<file path="src/rtl/uart_rx_fifo.sv">
// uart_rx_fifo: 8N1 UART receiver feeding a small valid/ready FIFO; define UART_RX_PARITY_EN for 8E1 with PARITY_ERR_O
module uart_rx_fifo #(
  parameter int CLK_HZ     = 50000000,
  parameter int BITRATE    = 115200,
  parameter int OVERSAMPLE = 16,
  parameter int FIFO_AW    = 2
) (
  input  logic       CLK_I,
  input  logic       RST_I,
  input  logic       RX_I,
  output logic [7:0] DATA_O,
  output logic       VALID_O,
  input  logic       READY_I,
  output logic       FRAME_ERR_O,
`ifdef UART_RX_PARITY_EN
  output logic       PARITY_ERR_O,
`endif
  output logic       OVERRUN_O
);
  localparam int DIV   = CLK_HZ / (BITRATE * OVERSAMPLE);
  localparam int DW    = DIV > 1 ? $clog2(DIV) : 1;
  localparam int TW    = $clog2(OVERSAMPLE);
  localparam int DEPTH = 2 ** FIFO_AW;
  typedef enum logic [2:0] {
    IDLE,
    START,
    DATA,
`ifdef UART_RX_PARITY_EN
    PARITY,
`endif
    STOP,
    BRK
  } state_t;
  state_t st_q, st_d;
  logic s1_q, s2_q, rx_s;
  logic [DW-1:0] div_q, div_d;
  logic [TW-1:0] tc_q, tc_d;
  logic [2:0] bi_q, bi_d;
  logic [7:0] sh_q, sh_d;
  logic ferr_q, ferr_d, ovr_q, ovr_d;
  logic [7:0] mem_q [DEPTH];
  logic [FIFO_AW-1:0] wp_q, rp_q;
  logic [FIFO_AW:0] cnt_q;
  logic tick, mid, end_bit, push, pop, full, wr;
`ifdef UART_RX_PARITY_EN
  logic pbad_q, pbad_d, perr_q, perr_d;
  assign PARITY_ERR_O = perr_q;
`endif
  assign rx_s        = s2_q;
  assign tick        = div_q == DW'(DIV - 1);
  assign mid         = tick && tc_q == TW'(OVERSAMPLE / 2 - 1);
  assign end_bit     = tick && tc_q == TW'(OVERSAMPLE - 1);
  assign full        = cnt_q == (FIFO_AW + 1)'(DEPTH);
  assign VALID_O     = cnt_q != '0;
  assign pop         = VALID_O && READY_I;
  assign wr          = push && (!full || pop);
  assign DATA_O      = VALID_O ? mem_q[rp_q] : 8'h00;
  assign FRAME_ERR_O = ferr_q;
  assign OVERRUN_O   = ovr_q;
  // receive FSM: start detect, mid-bit sampling, stop check and push request
  always_comb begin
    st_d   = st_q;
    div_d  = tick ? '0 : div_q + 1'b1;
    tc_d   = tick ? tc_q + 1'b1 : tc_q;
    bi_d   = bi_q;
    sh_d   = sh_q;
    push   = 1'b0;
    ferr_d = 1'b0;
`ifdef UART_RX_PARITY_EN
    pbad_d = pbad_q;
    perr_d = 1'b0;
`endif
    case (st_q)
      IDLE: if (!rx_s) begin
        st_d  = START;
        div_d = '0;
        tc_d  = '0;
      end
      START: if (mid) begin
        st_d = rx_s ? IDLE : DATA;
        tc_d = '0;
        bi_d = '0;
      end
      DATA: if (end_bit) begin
        sh_d = {rx_s, sh_q[7:1]};
        tc_d = '0;
        bi_d = bi_q + 3'd1;
`ifdef UART_RX_PARITY_EN
        st_d = bi_q == 3'd7 ? PARITY : DATA;
`else
        st_d = bi_q == 3'd7 ? STOP : DATA;
`endif
      end
`ifdef UART_RX_PARITY_EN
      PARITY: if (end_bit) begin
        pbad_d = rx_s ^ (^sh_q);
        tc_d   = '0;
        st_d   = STOP;
      end
`endif
      STOP: if (end_bit) begin
        tc_d   = '0;
        st_d   = rx_s ? IDLE : BRK;
        ferr_d = !rx_s;
`ifdef UART_RX_PARITY_EN
        push   = rx_s && !pbad_q;
        perr_d = rx_s && pbad_q;
`else
        push   = rx_s;
`endif
      end
      BRK: if (rx_s) st_d = IDLE;
      default: st_d = IDLE;
    endcase
  end
  // synchronizer, receiver state, FIFO pointers and error pulses
  always_ff @(posedge CLK_I or posedge RST_I) begin
    if (RST_I) begin
      s1_q   <= 1'b1;
      s2_q   <= 1'b1;
      st_q   <= IDLE;
      div_q  <= '0;
      tc_q   <= '0;
      bi_q   <= '0;
      sh_q   <= '0;
      ferr_q <= 1'b0;
      ovr_q  <= 1'b0;
      wp_q   <= '0;
      rp_q   <= '0;
      cnt_q  <= '0;
`ifdef UART_RX_PARITY_EN
      pbad_q <= 1'b0;
      perr_q <= 1'b0;
`endif
    end else begin
      s1_q   <= RX_I;
      s2_q   <= s1_q;
      st_q   <= st_d;
      div_q  <= div_d;
      tc_q   <= tc_d;
      bi_q   <= bi_d;
      sh_q   <= sh_d;
      ferr_q <= ferr_d;
      ovr_q  <= push && full && !pop;
      wp_q   <= wr ? wp_q + 1'b1 : wp_q;
      rp_q   <= pop ? rp_q + 1'b1 : rp_q;
      cnt_q  <= cnt_q + {{FIFO_AW{1'b0}}, wr} - {{FIFO_AW{1'b0}}, pop};
`ifdef UART_RX_PARITY_EN
      pbad_q <= pbad_d;
      perr_q <= perr_d;
`endif
    end
  end
  // FIFO storage; empty FIFO masks DATA_O so no reset is needed here
  always_ff @(posedge CLK_I) begin
    if (wr) mem_q[wp_q] <= sh_q;
  end
endmodule
</file>
<file path="config.mk">
export PLATFORM = ihp-sg13g2
export DESIGN_NAME = uart_rx_fifo
export DESIGN_NICKNAME = d
export VERILOG_FILES = /design/src/rtl/uart_rx_fifo.sv
export SDC_FILE = /design/constraint.sdc
export NUM_CORES = 1
export LEC_CHECK = 0
export BUFFER_PORTS_ARGS = -buffer_cell sg13g2_buf_2
export CAP_MARGIN = 5
export CORE_MARGIN = 17
export CORE_UTILIZATION = 50
export DETAILED_ROUTE_END_ITERATION = 7
export MAX_ROUTING_LAYER = Metal4
export PLACE_DENSITY = 0.71
export SLEW_MARGIN = 20
export SYNTH_ARGS = -nofsm -noshare
export SYNTH_HDL_FRONTEND = slang
export SYNTH_SLANG_ARGS = --single-unit
</file>
<file path="constraint.sdc">
create_clock -name CLK_I -period 2.1 [get_ports CLK_I]
set_input_delay 0.105 -clock CLK_I [delete_from_list [all_inputs] [get_ports CLK_I]]
set_output_delay 0.105 -clock CLK_I [all_outputs]
set_load 0.02 [all_outputs]
</file>
==> Word level (Yosys, flattened, before mapping) <==
Memory sizes are Yosys's and may differ from the RTL's.
Cells that the tools add are included.
{ "word_totals": {"ram_bits": 32, "out_inout_bits": 11, "input_bits": 4, "elab_cells": 78, "register_bits": 34, "mem_count": 1} }
{ "memory_table": {"columns": ["name", "words", "width", "rd", "rd_ports_with_merged_regs", "wr", "line_no", "rtl"], "rows": [
  ["mem_q", 4, 8, 1, 0, 1, "41", "logic [7:0] mem_q [DEPTH];"]
]} }
{ "classes": {"addsub": 7, "n_eq_ne": 14, "n_reduce_logical": 17, "muxes": 27} }
{ "ops": {"columns": ["op", "count"], "rows": [
  ["$mux 3", 8],
  ["$mux 4", 4],
  ["$mux 5", 3],
  ["$pmux 3 s5", 1],
  ["$pmux 4 s3", 1],
  ["$ne 2x2->1 const B", 5],
  ["$eq 3x3->1 const B", 3],
  ["$mux 8", 1],
  ["$mux 1", 7],
  ["$eq 3x2->1 const B", 2],
  ["$logic_and 1x1->1", 6],
  ["$pmux 3 s2", 1],
  ["$add 5x1->5 const B", 1],
  ["$eq 5x5->1 const B", 1],
  ["$reduce_and 5->1", 1],
  ["$add 2x1->2 const B", 2],
  ["$add 4x1->4 const B", 1],
  ["$eq 4x3->1 const B", 1],
  ["$eq 4x4->1 const B", 1],
  ["$add 3x1->3", 1],
  ["$add 3x1->3 const B", 1],
  ["$eq 3x1->1 const B", 1],
  ["$logic_not 1->1", 3],
  ["$logic_not 3->1", 1],
  ["8 further kinds", 8]
]} }

==> Logic depth before layout (Yosys ltp) <==
Gate-level depths: netlist of the first run.
{ "logic_depth": {"word_depth": 7, "depth_mapped": 8, "ltp_nobuf": 5} }

==> Least setup slack after synthesis of the first run <==
Ideal clock, no wire load.
{ "synth_timing": {"kind": "flip-flop to flip-flop", "startpoint": "register st_q[0]", "endpoint": "memory mem_q[0][1]", "synth_period_minus_slack_ns": 1.310, "path_slack_ns": 0.790, "arrival_ns": 1.188, "setup_time_ns": 0.122, "path_buffers": 2, "t_required_ns": 1.978, "path_stages_with_launch": 8, "cell_sequence": "dfrbpq_1 buf_8 nor2b_2 and4_1 buf_8 nand3_1 nor3_2 mux2_1"} }
{ "synth_between": {"elab_chain_len": 5} }
{ "synth_rtl": {"columns": ["item", "line_no", "rtl"], "rows": [
  ["start: declaration", "34", "state_t st_q, st_d;"],
  ["start signal: assignment", "138", "st_q <= st_d;"],
  ["$eq 3x2->1", "73", "case (st_q)"],
  ["$mux 1", "73", null],
  ["$logic_and 1x1->1", "56", "assign wr = push && (!full || pop);"],
  ["$mux 1", "156", "if (wr) mem_q[wp_q] <= sh_q;"],
  ["$mux 1 (implied by the code)", "156", null],
  ["end: declaration", "41", null]
]} }
Every way passes these cells.

==> Worst setup path in the final report of the first run <==
{ "layout_timing": {"startpoint": "register rp_q[0]", "endpoint": "output port DATA_O[1]"} }
{ "layout_between": {"elab_chain_len": 2} }
{ "layout_rtl": {"columns": ["item", "line_no", "rtl"], "rows": [
  ["start: declaration", "42", "logic [FIFO_AW-1:0] wp_q, rp_q;"],
  ["start signal: assignment", "146", "rp_q <= pop ? rp_q + 1'b1 : rp_q;"],
  ["$mem_v2 4x8", null, null],
  ["$mux 8", "57", "assign DATA_O = VALID_O ? mem_q[rp_q] : 8'h00;"],
  ["end: declaration", "11", "output logic [7:0] DATA_O,"]
]} }
Every way passes these cells.

==> results.yml, run 1 <==
run_status:
  outcome: "finished with violations"
  failed_checks: "fanout limit"
finish:
  finalCoreUtilization_pct: 60.2
  fillerInstances: 543
  fraction_of_layout_cells_with_a_size_suffix_above_1_pct: 10.4
  antenna-diode-count: 0
  finish.instance_area_mm2: 0.00652
  area_growth_pct: 14.6
  final_net_count: 338
global_route:
  grt_pass1_wl_um: 13900
  overflow: 0
  vias_in_the_first_global_route: 2219
  maximum_number_of_pins_on_one_net_before_global_route_repair: 17
  grt_antenna_before_repair: 0
  grt_util_all_layers_pct: 8.99
floorplanning:
  fp.dieArea_mm2: 0.0198
  pin_count: 15
  coreArea_mm2: 0.0108
  dieHeight_um: 141
  row_count: 27
  die_width_um: 141
  start_util_pct: 52.6
  n_tap_cell: 0
timing:
  rsz0062_at_grt: "false"
  finalClockSkew_ns: 0.00332
  slew_headroom_pct: 79.9
  fin_tns_setup_ns: 0
  worstMarginPinSlew_ns: 0.505
  fmaxAchievable_ghz: 0.642
  finalMaxSlewViolations: 0
  post-route-period-util_pct: 74.2
  final.min_clock_period_ns: 1.56
  max_fanout_violation_count: 1
  finalHoldViolations: 0
  post-route-worst-setup-slack_ns: 0.541
  setup_viol: 0
route:
  detailroute.via_count: 2061
  ant_nets_after_route: 0
  drc_errors: 0
  drt-pass1-iter-count: 4
  viasPerCell: 5.96
  drt-wirelength-per-cell_um: 24.4
  wl_um: 8440
  detailedRoute.firstIterationViolations: 88
synthesis:
  ys_dominant_reg_cell: "dfrbpq_1"
  ys_warn_count: 1
  synth_top_area_share_pct: 56.8
  synth_most_common_cell: "dfrbpq_1"
  number_of_distinct_library_cells_after_synthesis: 32
  synth_area_per_cell_um2: 21.6
  synth_top_cell_by_area: "dfrbpq_1"
  netlist_top_cells_count: "66 x dfrbpq_1, 41 x mux2_1, 17 x nand2_1, 17 x nor2_1"
  synth_area_mm2: 0.00569
  fraction_of_the_yosys_area_taken_by_sequential_cells_pct: 56.8
  netlist_top_cells_area: "dfrbpq_1 57%, mux2_1 13%, mux4_1 5.4%"
  synth_seq_cells: 66
  post_synth_inst_count: 264
placed_design:
  port_buffers: 14
  dp_worst_setup_slack_ns: 0.537
  finalWeightedCongestion: 0.563
  hpwlAfterDp_um: 6010
  detailed_place.area_mm2: 0.00604
cts:
  cts_htree_levels: 4
  cts.sink_count: 66
  tritoncts: "built"
  clock-root-buffer: "buf_4"
  clk_pin_slew_ns: 0.03
  cts_buffers: 17
  clock_tree.buffer_depth: 2
  ctsResizeCount: 0
  worst_skew_pair.late_latency_ns: 0.33
setup_path:
  end_kind: "primary output"
  required_time_reported_for_the_critical_path_endpoint_ns: 2.00
  critical_path.max_fanout: 6
  worst_setup_path_start_kind: "flip-flop"
  cp_class: "reg -> out"
  arrival_ns: 1.45
min_path:
  hold_path.class: "in -> reg"
power_and_ir_drop:
  vdd_ir_drop_max_uv: 3010
  leakage_nw: 306
  p_total_mw: 3.03
  pwr_density_cell_mw_per_mm2: 465
run:
  timing.max_cap.violations: 0
layout by cell type, fill, tap and decap left out, drive strengths merged, types with 3 or more instances in the layout:
master  count
dfrbpq     66
buf        47
mux2       41
tiehi      32
inv        28
nor2       18
nand2      17
a21oi      14
nor2b      12
mux4        8
xnor2       7
o21ai       7
nor3        7
nand2b      6
nand3       6
nor4        6
a221oi      4
and4        3
and2        3
xor2        3
kinds of logic (layout without fill, tap and decap cells):
group / Yosys count / after routing / synth area share [%]
and+or+nand+nor: 85 / 85 / 13.5
other: 1 / 32 / 0.128
xor gates and xnor gates: 10 / 10 / 2.55
buffers and inverters: 25 / 76 / 3.54
DFF: 66 / 66 / 56.8
muxes: 49 / 49 / 18.4
AOI/OAI and AO/OA: 28 / 28 / 5.00
power breakdown:
group,internal (mW),switching [mW]
Sequential,1.79,0.0459
Combinational,0.123,0.111
Clock,0.594,0.367
flip-flops by register name, indices dropped and copies added (netlist names):
signal       cells
div_q            5
wp_q             2
tc_q             4
bi_q             3
FRAME_ERR_O      1
rx_s             1
st_q             3
cnt_q            3
s1_q             1
rp_q             2
mem_q           32
sh_q             8
OVERRUN_O        1
critical path: stages, from the launching register on:
cell and delay, ns:
dfrbpq_1 0.32, buf_1 0.31, mux4_1 0.31, nor2b_1 0.08, buf_2 0.10
layer usage:
layer | vias up | GRT usage [%] | wire length [um]
Metal1 | 1112 | - | -
Metal2 | 933 | 16.7 | 4800
Metal3 | 16 | 9.99 | 3540
Metal4 | 0 | 0 | 96
Metal5 | - | - | 0
path summary, 6_finish.rpt:
check	end	slack (ns)	depth (start not counted)	from
max	DATA_O[1]	0.54	4	rp_q[0]$_DFFE_PP0P_
min	OVERRUN_O$_DFF_PP0_	0.08	4	READY_I
max reg2reg	mem_q[0][6]$_DFFE_PP_	0.57	5	div_q[1]$_DFF_PP0_
min reg2reg	rx_s$_DFF_PP1_	0.20	0	s1_q$_DFF_PP1_
max in group asynchronous	wp_q[1]$_DFFE_PP0P_	1.45	4	RST_I
min in group asynchronous	sh_q[4]$_DFFE_PP0P_	0.11	2	RST_I
timing repair:
item | CTS | global route
hold buffers | 1 | 0
hold endpoints to repair | 1 | 0
setup buffers | 0 | 0
layout make-up:
class	instances	area (um2)	area share (%)
sequential	66	3230	49.6
clock buffer	17	392	6.01
inverter	14	76.2	1.17
clock inverter	14	76.2	1.17
tie	32	232	3.56
multi-input combinational	172	2250	34.5
timing repair buffer	31	261	4.01
metrics by stage:
step | instances | hold slack [ns]
2_1_floorplan | 295 | 0.156
3_3_place_gp | 314 | 0.186
3_5_place_dp | 314 | 0.188
4_1_cts | 346 | 0.0671
5_1_grt | 346 | 0.0805
6_report | 346 | 0.0824
Power figures use the tool's default switching activity.
==> inputs of run 2 (changes only) <==
==> constraint.sdc (replaced) <==
create_clock -name CLK_I -period 1.5 [get_ports CLK_I]
set_input_delay 0.075 -clock CLK_I [delete_from_list [all_inputs] [get_ports CLK_I]]
set_output_delay 0.075 -clock CLK_I [all_outputs]
set_load 0.02 [all_outputs]
==> results.yml, run 2 (same netlist as run 1, synthesis figures left out) <==
route:
  top_signal_layer_used: "Metal4"
  viasPerCell: 5.88
  drt-pass1-iter-count: 4
  detailroute.via_count: 2068
  detailroute.wirelength.metal3_um: 3460
  detailedRoute.firstIterationViolations: 85
  wl_um: 8240
  metal4WireLength_um: 45
  detail_route.wirelength.metal2_um: 4730
  ant_nets_after_route: 0
  drc_errors: 0
  drt-wirelength-per-cell_um: 23.4
finish:
  finish.instance_area_mm2: 0.00658
  largest-register: "mem_q"
  number_of_flip_flops_under_the_largest_register_name: 32
  layout.cells.most_common: "dfrbpq_1"
  antenna-diode-count: 0
  mostFrequentLayoutCells: "65 x dfrbpq_1, 41 x mux2_1, 32 x tiehi"
  fraction_of_layout_cells_with_a_size_suffix_above_1_pct: 11.6
  reg_top3: "mem_q (32), sh_q (8), div_q (5)"
  area_growth_pct: 15.7
  final_net_count: 344
placed_design:
  finalWeightedCongestion: 0.570
  detailed_place.area_mm2: 0.00609
  port_buffers: 14
  hpwlAfterDp_um: 5940
setup_path:
  critical_path.max_fanout: 8
  worst_setup_path_start_kind: "flip-flop"
  required_time_reported_for_the_critical_path_endpoint_ns: 1.72
  arrival_ns: 1.59
  end_kind: "flip-flop"
  r2r_slack_ns: 0.13
  cp_class: "reg -> reg"
timing:
  finalMaxSlewViolations: 0
  worstMarginPinSlew_ns: 0.269
  timing.hold.ws_ns: 0.0318
  setup_viol: 0
  slew_headroom_pct: 89.3
  finalHoldViolations: 0
  max_fanout_violation_count: 1
  finalClockSkew_ns: 0.00628
  fmaxAchievable_ghz: 0.729
  post-route-period-util_pct: 91.5
  fin_tns_setup_ns: 0
  rsz0062_at_grt: "false"
  final.min_clock_period_ns: 1.37
floorplanning:
  row_count: 27
  start_util_pct: 52.6
  die_width_um: 141
  pin_count: 15
  coreArea_mm2: 0.0108
  n_tap_cell: 0
  dieHeight_um: 141
  fp.dieArea_mm2: 0.0198
power_and_ir_drop:
  leakage_nw: 300
  p_total_mw: 4.26
  pwr_density_cell_mw_per_mm2: 647
  vdd_ir_drop_max_uv: 7740
cts:
  worst_skew_pair.late_latency_ns: 0.34
  clock-root-buffer: "buf_4"
  cts_buffers: 17
  cts.sink_count: 66
  clk_pin_slew_ns: 0.03
  clock_tree.buffer_depth: 2
  tritoncts: "built"
  cts_htree_levels: 4
min_path:
  hold_path.class: "in -> async"
global_route:
  grt_pass1_wl_um: 13500
  grt_util_all_layers_pct: 8.66
  grt_antenna_before_repair: 0
  maximum_number_of_pins_on_one_net_before_global_route_repair: 17
  vias_in_the_first_global_route: 2155
  overflow: 0
run:
  timing.max_cap.violations: 0
run_status:
  outcome: "finished with violations"
  failed_checks: "fanout limit"
-- run 2: path summary, 6_finish.rpt --
check | from | endpoint | depth (start not counted)
setup / recovery | div_q[4]$_DFF_PP0_ | mem_q[3][6]$_DFFE_PP_ | 5
hold / removal | RST_I | cnt_q[1]$_DFF_PP0_ | 2
setup reg to reg | div_q[4]$_DFF_PP0_ | mem_q[3][6]$_DFFE_PP_ | 5
hold reg to reg | s1_q$_DFF_PP1_ | rx_s$_DFF_PP1_ | 0
max in group asynchronous | RST_I | tc_q[0]$_DFF_PP0_ | 4
min in group CLK_I | READY_I | cnt_q[2]$_DFF_PP0_ | 4
-- run 2: what timing repair did --
item	4_1_cts	5_1_grt
hold endpoints to repair	1	0
hold buffers	1	0
setup endpoints to repair	0	7
gates resized for setup	0	2
setup buffers	0	0
-- run 2: layout make-up --
cell class | count | area [um2]
Fill cell | 540 | 4240
Sequential cell | 66 | 3240
Multi-Input combinational cell | 172 | 2260
Clock buffer | 17 | 392
Timing Repair Buffer | 37 | 316
Tie cell | 32 | 232
Clock inverter | 14 | 76.2
Inverter | 14 | 76.2
-- run 2: report_power, final --
part           internal [mW]  switching (mW)
Combinational          0.173           0.157
Sequential              2.51          0.0737
Clock                  0.832           0.516
-- run 2: routing by layer --
| metal | vias to the layer above | track usage, % |
|---|---|---|
| Metal1 | 1117 | - |
| Metal2 | 935 | 16.5 |
| Metal3 | 16 | 9.30 |
| Metal4 | 0 | 0 |
| Metal5 | - | - |
-- run 2: through the flow --
stage	setup slack (ns)	util, %	instances
finish	0.128	60.8	352
global route	0.0129	60.8	352
CTS	0.0515	60.7	352
detailed placement	0.140	56.3	320
global placement	0.188	56.3	320
floorplan	0.190	-	295
-- run 2: critical path: stages, from the launching register on --
cell	delay (ns)
dfrbpq_1	0.21
nand2b_1	0.15
nor3_2	0.21
nand4_1	0.21
or2_1	0.28
mux2_1	0.19
